**src/rtl/uart_rx.sv**
```systemverilog
// 8N1 UART receiver: 2-flop synchronised input, mid-bit sampling at BAUD_DIV clocks per bit.
// Received bytes appear on data_out with a one-cycle rx_valid strobe; a low stop bit gives a frame_err strobe.
module uart_rx #(
    parameter int BAUD_DIV = 2
) (
    input  logic       clk,
    input  logic       reset,
    input  logic       rx,
    output logic [7:0] data_out,
    output logic       rx_valid,
    output logic       rx_busy,
    output logic       frame_err,
    output logic [1:0] state_dbg
);
    localparam int CW = $clog2(BAUD_DIV);
    localparam logic [CW-1:0] HALF_M1 = CW'(BAUD_DIV / 2 - 1);
    localparam logic [CW-1:0] FULL_M1 = CW'(BAUD_DIV - 1);

    typedef enum logic [1:0] {IDLE, START, DATA, STOP} state_t;

    state_t        state, state_next;
    logic          sync1, rx_s, rx_s_d;
    logic [CW-1:0] cnt, cnt_next;
    logic [2:0]    idx, idx_next;
    logic [7:0]    shift, shift_next, data_next;
    logic          valid_next, ferr_next;

    // Output protocol: rx_valid and frame_err are single-cycle strobes with no ready/backpressure;
    // data_out holds the last good byte until the next rx_valid, so a consumer may read it any time after.
    assign state_dbg = state;

    always_ff @(posedge clk or posedge reset) begin
        if (reset) begin
            sync1  <= 1'b1;
            rx_s   <= 1'b1;
            rx_s_d <= 1'b1;
        end else begin
            sync1  <= rx;
            rx_s   <= sync1;
            rx_s_d <= rx_s;
        end
    end

    always_ff @(posedge clk or posedge reset) begin
        if (reset) begin
            state     <= IDLE;
            cnt       <= '0;
            idx       <= '0;
            shift     <= 8'h00;
            data_out  <= 8'h00;
            rx_valid  <= 1'b0;
            frame_err <= 1'b0;
            rx_busy   <= 1'b0;
        end else begin
            state     <= state_next;
            cnt       <= cnt_next;
            idx       <= idx_next;
            shift     <= shift_next;
            data_out  <= data_next;
            rx_valid  <= valid_next;
            frame_err <= ferr_next;
            rx_busy   <= (state_next != IDLE);
        end
    end

    always_comb begin
        state_next = state;
        cnt_next   = cnt;
        idx_next   = idx;
        shift_next = shift;
        data_next  = data_out;
        valid_next = 1'b0;
        ferr_next  = 1'b0;
        unique case (state)
            IDLE: begin
                // Needs a high-to-low transition, so a line held low cannot restart a frame.
                if (rx_s_d && !rx_s) begin
                    state_next = START;
                    cnt_next   = '0;
                end
            end
            START: begin
                if (cnt == HALF_M1) begin
                    if (!rx_s) begin
                        state_next = DATA;
                        cnt_next   = '0;
                        idx_next   = '0;
                    end else begin
                        state_next = IDLE;
                    end
                end else begin
                    cnt_next = cnt + 1'b1;
                end
            end
            DATA: begin
                if (cnt == FULL_M1) begin
                    shift_next[idx] = rx_s;
                    cnt_next        = '0;
                    if (idx == 3'd7) state_next = STOP;
                    else             idx_next   = idx + 1'b1;
                end else begin
                    cnt_next = cnt + 1'b1;
                end
            end
            STOP: begin
                if (cnt == FULL_M1) begin
                    state_next = IDLE;
                    cnt_next   = '0;
                    if (rx_s) begin
                        data_next  = shift;
                        valid_next = 1'b1;
                    end else begin
                        ferr_next = 1'b1;
                    end
                end else begin
                    cnt_next = cnt + 1'b1;
                end
            end
            default: state_next = IDLE;
        endcase
    end
endmodule

```
**config.mk**
```make
export PLATFORM = ihp-sg13g2
export DESIGN_NAME = uart_rx
export DESIGN_NICKNAME = d
export VERILOG_FILES = /design/src/rtl/uart_rx.sv
export SDC_FILE = /design/constraint.sdc
export NUM_CORES = 1
export LEC_CHECK = 0
export CAP_MARGIN = 20
export CORE_AREA = 20 20 83 86
export CTS_BUF_LIST = sg13g2_buf_4 sg13g2_buf_8
export DETAILED_ROUTE_END_ITERATION = 16
export DIE_AREA = 0 0 103 106
export DONT_BUFFER_PORTS = 1
export GPL_TIMING_DRIVEN = 0
export PLACE_DENSITY = 0.79
export SLEW_MARGIN = 20
export SYNTH_ARGS = -nofsm -noshare
export SYNTH_HDL_FRONTEND = slang
export SYNTH_SLANG_ARGS = --single-unit
```
**constraint.sdc**
```tcl
create_clock -name clk -period 2.1 [get_ports clk]
set_input_delay 0.105 -clock clk [delete_from_list [all_inputs] [get_ports clk]]
set_output_delay 0.105 -clock clk [all_outputs]
set_load 0.005 [all_outputs]
```
# Word-level counts from Yosys, hierarchy flattened
# Index checks and enable logic that the tools add are counted.
# totals
ff_bits	28
latch_bits	0
ram_bits	0
romBits	0
input_bits	3
out_inout_bits	13
elab_cells	59
n_memories	0
# op_classes
add_sub_neg	2
multipliers	0
div_mod_pow	0
magnitude_cmp	2
n_eq_ne	9
shifts	0
n_mux	25
n_bitwise	0
reduce_logical	10
# op_table
op	n
$mux 2	6
$mux 3	4
$mux 1	10
$ne 2x2->1 const B	5
$bwmux 8	1
$pmux 2 s4	1
$pmux 3 s2	1
$reduce_and 5->1	1
$eq 2x2->1 const B	2
$lt 3x4->1 const B	1
$reduce_bool 2->1	2
$add 3x1->3 const B	1
$demux 1 s3	1
$eq 3x3->1 const B	1
$ge 3x1->1 const B	1
$pmux 1 s3	1
$reduce_and 3->1	1
$eq 2x1->1 const B	1
$logic_and 1x1->1	2
$logic_not 2->1	1
$reduce_and 2->1	1
$reduce_or 2->1	1
$add 1x1->1 const B	1
$logic_not 1->1	1

# Longest topological paths before layout
# Gate-level depths: netlist of the first run.
# depth
word_depth	5
ltp_mapped	6
mapped_depth_nobuf	4

# Worst setup path before layout of the first run
# OpenSTA, ideal clock, no wires.
# synth_path
kind	reg2reg
start	register state[1], in the netlist state_dbg[1]
end	register shift[4]
setup_ns	0.122
t_arrival_ns	0.826
required_time_ns	1.978
path_slack_ns	1.152
path_stages_with_launch	5
path_buffers	0
synth_period_minus_slack_ns	0.948
path_cell_list	dfrbpq_1 > nor2b_2 > nand3_1 > nor3_2 > mux2_1
# synth_via
elab_chain_len	2
# synth_lines
element	line	text
start: declaration	21	state_t state, state_next;
start signal: assignment	55	state <= state_next;
$eq 2x2->1	74	unique case (state)
$reduce_and 2->1 (no line)	-	
end signal: assignment	58	shift <= shift_next;
end: declaration	25	logic [7:0] shift, shift_next, data_next;
# Every way passes these cells.
# A chain may end at the register's enable or synchronous reset.

# Worst setup path in the final report of the first run
# layout_path
start	register state[0], in the netlist state_dbg[0]
end	register data_out[4]
# layout_via
elab_chain_len	2
# layout_lines
element	line	text
$eq 2x2->1	74	
$reduce_and 3->1 (no line)	-	
end signal: assignment	59	data_out <= data_next;
end: declaration	9	output logic [7:0] data_out,
# Every way passes these cells.

==> results of run 1 <==
[per-stage QoR]
stage	setup WS [ns]	hold slack [ns]
2_1_floorplan	1.15	0.156
3_3_place_gp	1.03	0.157
3_5_place_dp	0.687	0.159
4_1_cts	0.673	0.206
5_1_grt	0.570	0.217
6_report	0.700	0.202
[cells in the mapped netlist]
cell | n | area share
mux2_1 | 12 | 0.097
nand2b_1 | 5 | 0.020
or2_1 | 1 | 0.0040
buf_16 | 1 | 0.020
o21ai_1 | 7 | 0.028
nor2b_1 | 1 | 0.0040
and2_1 | 2 | 0.0081
a22oi_1 | 3 | 0.015
a21oi_1 | 6 | 0.024
nand3_1 | 2 | 0.0081
dfrbpq_1 | 28 | 0.61
inv_1 | 5 | 0.012
nand2_1 | 3 | 0.0097
buf_4 | 1 | 0.0065
nand3b_1 | 1 | 0.0057
nor3_1 | 4 | 0.016
xor2_1 | 1 | 0.0065
nor2_1 | 13 | 0.042
or4_1 | 1 | 0.0065
nor4_2 | 1 | 0.0097
buf_8 | 1 | 0.011
buf_2 | 4 | 0.016
a21o_1 | 1 | 0.0057
nor3_2 | 1 | 0.0073
nor2b_2 | 1 | 0.0057
[power by group through the flow]
stage	Combinational [W]	Sequential, W	Clock [W]
floorplan	0.000325	0.00103	0
global placement	0.000361	0.00106	0
detailed placement	0.000395	0.00106	0
CTS	0.000400	0.00105	0.000193
global route	0.000449	0.00107	0.000209
finish	0.000402	0.00105	0.000187
[worst reg2reg max path, stage by stage (launching register included)]
cell and delay (ns):
dfrbpq_1 0.25, buf_16 0.11, buf_1 0.13, nand3_1 0.16, nor2_1 0.09, buf_4 0.11
buf_1 0.21, mux2_1 0.22
[layout by cell type, fill, tap and decap left out]
cell type       n
dfrbpq_1       28
nor2_1         13
mux2_1         12
buf_1          10
o21ai_1         7
buf_4           6
a21oi_1         6
inv_1           5
nand2b_1        5
buf_2           4
nor3_1          4
nand2_1         3
a22oi_1         3
nand3_1         2
and2_1          2
buf_16          1
buf_8           1
nand3b_1        1
or2_1           1
nor2b_1         1
or4_1           1
nor4_2          1
nor2b_2         1
xor2_1          1
nor3_2          1
a21o_1          1
dlygate4sd3_1   1
[registers in the layout, summed over array words and instances (netlist names)]
name,flops
data_out,8
shift,8
idx,3
state_dbg,2
cnt,1
frame_err,1
rx_busy,1
rx_s,1
rx_s_d,1
rx_valid,1
sync1,1
[final cells by class]
| cell class | count | area share |
|---|---|---|
| buffer | 7 | 0.0498 |
| multi-input combinational | 66 | 0.302 |
| clock buffer | 5 | 0.0302 |
| inverter | 5 | 0.0113 |
| sequential | 28 | 0.570 |
| timing repair buffer | 11 | 0.0370 |
[routing by layer]
metal	share of wire	global-route usage	routed length [um]	up-vias
Metal2	0.53	0.121	1650	356
Metal4	0.044	0.00184	139	0
Metal3	0.43	0.0695	1350	31
Metal5	0	0	0	-
Metal1	-	-	-	414
[cells by family after synthesis]
kind of cell / synth area share
DFF: 0.611
xor gates and xnor gates: 0.00647
buffers and inverters: 0.0655
and+or+nand+nor: 0.147
muxes: 0.0970
AOI/OAI and AO/OA: 0.0727
[timing repair]
action | in CTS | in global routing
setup buffers | 0 | 0
hold buffers | 1 | 0
hold endpoints to repair | 1 | 0
[worst paths after layout]
path	end	cells past startpoint	start
min in group asynchronous	shift[6]$_DFFE_PP0P_	2	reset
worst max register to register	data_out[4]$_DFFE_PP0P_	7	state_dbg[0]$_DFF_PP0_
worst min register to register	rx_s$_DFF_PP1_	0	sync1$_DFF_PP1_
worst min-delay path	rx_s$_DFF_PP1_	0	sync1$_DFF_PP1_
worst max-delay path	data_out[4]$_DFFE_PP0P_	7	state_dbg[0]$_DFF_PP0_
max in group asynchronous	data_out[4]$_DFFE_PP0P_	3	reset
==> metrics, run 1 <==
Starting Density=0.595; CP peak stage delay=0.25 ns; critical path class=flip-flop to flip-flop; largest net degree at the start of global routing=10; crit path DAT=1.47 ns; combinational share of power=0.246; crit-path most repeated cell=buf_1; Final TNS setup=0 ns; Seq/Total Area, Yosys=0.611; Overflow after GRT=0; worst path cell trace=buf_16, buf_1, nand3_1, nor2_1, buf_4, buf_1, mux2_1; Area Overhead vs Synth=7.19%; clk sink count=28; crit path time final=about 1.4 ns; gpl congestion=around 0.49; flip-flop and latch area=0.00137 sq mm; Synth Area per Inst=21.2 sq um; CP Max Fanout=8; final setup fails=0; CP Launch Type=flip-flop; cells after synthesis=106; Net Count, Synth=about 110; clock buffer count from CTS=5; CP delay by family, top=buffers and inverters; die area=between 0.01 and 0.015 sq mm; first-pass GRT wire length=about 5.5 mm; PnR Total Power=between 0.0015 and 0.002 W; status=completed; DP Wirelength=between 2 and 2.5 mm; tapcell count=0; IO Count=16; Placed Cells=about 120; Netlist Area Pre-Place=roughly 0.0022 sq mm; post-route ant nets=0; Lkg Pwr=99.5 nW; clock latency at the later pin of the worst-skew pair=between 0.15 and 0.2 ns; clock group share of total power=0.114; fmax=just over 0.7 GHz; starting DRC count in detailed routing=94; vias per std cell=6.57; post-synth cell types=25; Worst Clk Skew=approximately 0.0059 ns; GRT Total Usage=0.0461; post-layout utilization of the core=0.638; core area=0.00377 sq mm; final slew viol count=0; max_slew headroom=0.907; diode count=0; Worst-path clk slew=roughly 0.050 ns; IO Port Bufs=0; num rows=16; fraction of layout cells with a size suffix above 1=0.123; post-route clock period utilization=0.667; Buf+Inv Stages, Crit Path=4; nets=127; PwrDens=approximately 700 mW/mm^2; Design Area, Final=~0.0024 sq mm; initial antenna violation count=0; Layout Cells excl Fill=122; Fillers=186; vias in the first global route=about 880; Net Sw Power=approximately 0.00037 W; cell-internal power=~0.0013 W; max-fanout violation count=0; CP Data Required Time=2.17 ns; 1st-pass router iterations=4; via count=801; H-tree Lvls=2; Crit. End Element=flip-flop; final hold vios=0; Die X=a little over 100 um; Slowest-stage cell, CP=dfrbpq_1; post-cts resize count=0; Max VDD drop=0.00495 V; die height=106 um; HP Class=flip-flop to flip-flop; CTS tree=done; R2R Setup Slk=about 0.70 ns; area occupied by multi-input gates=726 sq um; wire per inst=approximately 26 um; Switching Fraction=0.226; RSZ-0062 raised after global routing=false; Seq pwr share=0.640; Max-Cap Viols=0; Clock Tree Buf Depth=2; worst slew pin tran=roughly 0.23 ns; #FFs+latches synth=28; Post-Route WL=3.14 mm; Yosys warnings=1; placed cell areas=about 0.0023 sq mm; clk root buf=buf_4; DRC Markers=0
(Power assumes the default switching activity.)
==> run 2, diff against run 1 <==
CORE_AREA = unset   (was 20 20 83 86)
CORE_MARGIN = 20   (was unset)
CORE_UTILIZATION = 56   (was unset)
DIE_AREA = unset   (was 0 0 103 106)
PLACE_DENSITY = 0.8   (was 0.79)
clock period = 1.2 ns   (was 2.1 ns; I/O delays follow)
==> metrics, run 2 (synthesis gave the netlist of run 1 again) <==
combinational share of power=0.251 (was 0.246); max_slew headroom=0.907 (about the same); PwrDens=1200 mW/mm^2 (was 680 mW/mm^2); fmax=0.889 GHz (was 0.714 GHz); vias per std cell=6.63 (was 6.57); cell-internal power=0.00224 W (was 0.00127 W); worst slew pin tran=0.232 ns (was 0.234 ns); gpl congestion=0.473 (was 0.485); crit path time final=1.12 ns (was 1.40 ns); grt peak-use layer=Metal2 (unchanged); Worst-path clk slew=0.05 ns (about the same); most frequent cells in the layout=dfrbpq_1, nor2_1, mux2_1 (unchanged); diode count=0 (unchanged); Lkg Pwr=103 nW (was 99.5 nW); nets=128 (was 127); Metal2 usage=0.131 (was 0.121); CP Max Fanout=8 (unchanged); die area=0.0107 sq mm (was 0.0109 sq mm); CP Launch Type=flip-flop (unchanged); via count=816 (was 801); clk sink count=28 (unchanged); H-tree Lvls=2 (unchanged); RSZ-0062 raised after global routing=false (unchanged); 1st-pass router iterations=4 (unchanged); Overflow after GRT=0 (unchanged); HP Class=flip-flop to flip-flop (unchanged); Design Area, Final=0.00244 sq mm (was 0.00241 sq mm); Crit. End Element=flip-flop (unchanged); Max VDD drop=0.00606 V (was 0.00495 V); Worst Clk Skew=0.00630 ns (was 0.00590 ns); most common library cell in the layout ignoring fill and taps=dfrbpq_1 (unchanged); clock buffer count from CTS=5 (unchanged); Net Sw Power=0.000675 W (was 0.000370 W); largest net degree at the start of global routing=10 (unchanged); final slew viol count=0 (unchanged); Place WS=-0.193 ns (was 0.687 ns); Max-Cap Viols=0 (unchanged); Starting Density=0.590 (was 0.595); status=completed (unchanged); final setup margin=0.0754 ns (was 0.700 ns); Layout Cells excl Fill=123 (was 122); num rows=16 (unchanged); tapcell count=0 (unchanged); Clock Tree Buf Depth=2 (unchanged); max-fanout violation count=0 (unchanged); Switching Fraction=0.232 (was 0.226); Final TNS setup=0 ns (unchanged); GR Util Metal3=0.0648 (was 0.0695); placed cell areas=0.00232 sq mm (unchanged); crit path DAT=1.19 ns (was 1.47 ns); clock latency at the later pin of the worst-skew pair=0.19 ns (about the same); Min Hold Slack=0.208 ns (was 0.202 ns); GRT Total Usage=0.0467 (was 0.0461); DRC Markers=0 (unchanged); post-route ant nets=0 (unchanged); Post-Route WL=3.40 mm (was 3.14 mm); post-route clock period utilization=0.937 (was 0.667); CP Data Required Time=1.27 ns (was 2.17 ns); starting DRC count in detailed routing=111 (was 94); DP Wirelength=2.58 mm (was 2.45 mm); clock group share of total power=0.114 (about the same); final setup fails=0 (unchanged); vias in the first global route=803 (was 878); Area Overhead vs Synth=8.57% (was 7.19%); die height=103 um (was 106 um); initial antenna violation count=0 (unchanged); IO Count=16 (unchanged); first-pass GRT wire length=5.39 mm (was 5.46 mm); Die X=103 um (about the same); clk root buf=buf_4 (unchanged); IO Port Bufs=0 (unchanged); fraction of layout cells with a size suffix above 1=0.163 (was 0.123); Seq pwr share=0.635 (was 0.640); core area=0.00380 sq mm (was 0.00377 sq mm); critical path class=flip-flop to flip-flop (unchanged); Placed Cells=116 (unchanged); Metal4 usage=0 (was 0.00184); CTS tree=done (unchanged); final hold vios=0 (unchanged); Regs by FF count=data_out x8, shift x8, idx x3 (unchanged); R2R Setup Slk=0.08 ns (was 0.70 ns); wire per inst=27.6 um (was 25.8 um)
## run 2: power by group through the flow
stage                     Clock [W]  Sequential (W)  Combinational [W]
after global routing       0.000367         0.00188           0.000795
after global placement            0         0.00185           0.000632
after detailed placement          0         0.00186           0.000696
after CTS                  0.000337         0.00185           0.000714
final                      0.000332         0.00185           0.000732
after floorplan                   0         0.00181           0.000569
## run 2: worst paths after layout
kind                            cells past startpoint                 endpoint              startpoint
worst max-delay path                                7     shift[1]$_DFFE_PP0P_  state_dbg[0]$_DFF_PP0_
worst min-delay path                                0           rx_s$_DFF_PP1_         sync1$_DFF_PP1_
max in group asynchronous                           3  data_out[2]$_DFFE_PP0P_                   reset
min in group asynchronous                           2   state_dbg[0]$_DFF_PP0_                   reset
worst max register to register                      7     shift[1]$_DFFE_PP0P_  state_dbg[0]$_DFF_PP0_
worst min register to register                      0           rx_s$_DFF_PP1_         sync1$_DFF_PP1_
## run 2: worst max-delay path, stage by stage, from the launching register on
cell	delay, ns
dfrbpq_2	0.22
buf_16	0.08
buf_2	0.10
nand3b_1	0.14
buf_2	0.14
nor3_1	0.18
nor2_1	0.07
a21oi_1	0.07
## run 2: what timing repair did
action | in CTS | in global routing
hold buffers | 1 | 0
resized for setup | 4 | 3
pin swaps | 1 | 2
endpoints found under the hold margin | 1 | 0
endpoints found under the setup margin | 9 | 11
setup buffers | 1 | 0
## run 2: metal layers
| metal | vias to the layer above | wire length [um] |
|---|---|---|
| Metal1 | 419 | - |
| Metal2 | 367 | 1990 |
| Metal3 | 30 | 1290 |
| Metal4 | 0 | 122 |
| Metal5 | - | 0 |
## run 2: final cells by class
type | instances | area, sq um
Buffer | 7 | 120
Clock buffer | 5 | 72.6
Fill cell | 171 | 1370
Inverter | 5 | 27.2
Multi-Input combinational cell | 66 | 726
Sequential cell | 28 | 1380
Timing Repair Buffer | 12 | 116
## run 2: per-stage QoR
step                power (W)   util
floorplan             0.00237      -
global placement      0.00248  0.590
detailed placement    0.00256  0.609
CTS                   0.00290  0.636
global route          0.00304  0.641
finish                0.00291  0.641
==> run 3, diff against run 2 <==
CORE_UTILIZATION = 54   (was 56)
CTS_BUF_LIST = unset   (was sg13g2_buf_4 sg13g2_buf_8)
PLACE_DENSITY = 0.78   (was 0.8)
SLEW_MARGIN = unset   (was 20)
==> metrics, run 3 (synthesis gave the netlist of run 1 again) <==
vias per std cell=6.65 (was 6.63); DR WL Metal4=67 um (was 122 um); GRT Total Usage=0.0434 (was 0.0467); status=completed (unchanged); crit path DAT=1.20 ns (was 1.19 ns); IO Count=16 (unchanged); final slew viol count=0 (unchanged); RSZ-0062 raised after global routing=false (unchanged); gpl congestion=0.488 (was 0.473); Max-Cap Viols=0 (unchanged); fmax=0.890 GHz (was 0.889 GHz); CP Data Required Time=1.28 ns (was 1.27 ns); HP Class=primary input to async pin (was flip-flop to flip-flop); CP Max Fanout=8 (unchanged); worst slew pin tran=0.222 ns (was 0.232 ns); die area=0.0109 sq mm (was 0.0107 sq mm); PwrDens=1160 mW/mm^2 (was 1200 mW/mm^2); clock buffer count from CTS=5 (unchanged); Overflow after GRT=0 (unchanged); IO Port Bufs=0 (unchanged); Regs by FF count=data_out x8, shift x8, idx x3 (unchanged); Worst-path clk slew=0.08 ns (was 0.05 ns); die height=104 um (was 103 um); Worst Setup SP=state_dbg[0]$_DFF_PP0_ (unchanged); Die X=104 um (was 103 um); Fillers=198 (was 171); PnR Total Power=0.00280 W (was 0.00291 W); max_slew headroom=0.911 (was 0.907); Crit. End Element=flip-flop (unchanged); most frequent cells in the layout=dfrbpq_1, nor2_1, mux2_1 (unchanged); max-fanout violation count=0 (unchanged); clk sink count=28 (unchanged); critical path class=flip-flop to flip-flop (unchanged); H-tree Lvls=2 (unchanged); Max VDD drop=0.00507 V (was 0.00606 V); Starting Density=0.581 (was 0.590); tapcell count=0 (unchanged); post-route clock period utilization=0.937 (about the same); via count=818 (was 816); DRC Markers=0 (unchanged); final hold vios=0 (unchanged); DP Wirelength=2.41 mm (was 2.58 mm); wire per inst=25.0 um (was 27.6 um); Min Hold Slack=0.209 ns (was 0.208 ns); Post-Route WL=3.07 mm (was 3.40 mm); num rows=16 (unchanged); clk root buf=buf_2 (was buf_4); final setup fails=0 (unchanged); crit path time final=1.12 ns (about the same); core area=0.00386 sq mm (was 0.00380 sq mm); Lkg Pwr=104 nW (was 103 nW); 1st-pass router iterations=4 (unchanged); starting DRC count in detailed routing=74 (was 111); fraction of layout cells with a size suffix above 1=0.154 (was 0.163); CTS tree=done (unchanged); Metal2 Wirelength=1.68 mm (was 1.99 mm); largest net degree at the start of global routing=10 (unchanged); nets=128 (unchanged); post-route ant nets=0 (unchanged); Area Overhead vs Synth=7.28% (was 8.57%); Clock Tree Buf Depth=2 (unchanged); first-pass GRT wire length=5.11 mm (was 5.39 mm); initial antenna violation count=0 (unchanged); CP Launch Type=flip-flop (unchanged); Routed Metal3 length=1.32 mm (was 1.29 mm); vias in the first global route=816 (was 803); r2r startpoint=state_dbg[0]$_DFF_PP0_ (unchanged); most common library cell in the layout ignoring fill and taps=dfrbpq_1 (unchanged); clock latency at the later pin of the worst-skew pair=0.20 ns (was 0.19 ns); Worst Clk Skew=0.00768 ns (was 0.00630 ns); diode count=0 (unchanged)
## run 3: cell count changes in the layout (fill, tap and decap cells not counted)
cell,change
dfrbpq_2,-1
buf_4,-5
buf_2,+5
dfrbpq_1,+1
## run 3: power by group
part           switching, W  internal (W)
logic              0.000331      0.000389
clock network      0.000172     0.0000839
registers          0.000142       0.00168
## run 3: what timing repair did
item | CTS | global route
pin swaps | 0 | 2
setup buffers | 1 | 0
hold buffers | 1 | 0
hold endpoints to repair | 1 | 0
gates cloned | 0 | 0
endpoints found under the setup margin | 9 | 9
resized for setup | 3 | 3
## run 3: worst paths after layout
path | to | slack [ns] | cells after the start
worst max register to register | shift[1]$_DFFE_PP0P_ | 0.08 | 7
worst max-delay path | shift[1]$_DFFE_PP0P_ | 0.08 | 7
max in group asynchronous | rx_valid$_DFF_PP0_ | 0.69 | 3
worst min-delay path | idx[0]$_DFFE_PP0P_ | 0.21 | 2
worst min register to register | rx_s$_DFF_PP1_ | 0.21 | 0
min in group clk | rx_s$_DFF_PP1_ | 0.21 | 0
## run 3: final cells by class
type / count / area (sq um) / share of cell area
clock buffer: 5 / 45.4 / 0.0188
timing repair buffer: 12 / 116 / 0.0482
sequential: 28 / 1370 / 0.570
inverter: 5 / 27.2 / 0.0113
buffer: 7 / 120 / 0.0497
multi-input combinational: 66 / 726 / 0.301
## run 3: critical path: stages (launching register included)
cell,delay [ns]
dfrbpq_2,0.22
buf_16,0.08
buf_2,0.10
nand3b_1,0.13
buf_2,0.14
nor3_1,0.17
nor2_1,0.07
a21oi_1,0.09
## run 3: routing by layer
| layer | vias to the layer above | GRT usage | share of wire |
|---|---|---|---|
| Metal5 | - | 0 | 0 |
| Metal4 | 0 | 0 | 0.022 |
| Metal3 | 21 | 0.0650 | 0.43 |
| Metal2 | 382 | 0.115 | 0.55 |
| Metal1 | 415 | - | - |
## run 3: per-stage QoR
step           TNS [ns]  setup slack [ns]  cells   util  area (sq um)
2_1_floorplan         0             0.252    106      -          2240
6_report              0            0.0759    123  0.624          2410
3_5_place_dp      -1.36            -0.175    116  0.600          2320
4_1_cts               0            0.0124    123  0.620          2400
5_1_grt               0            0.0216    123  0.624          2410
3_3_place_gp          0             0.140    106  0.581          2240
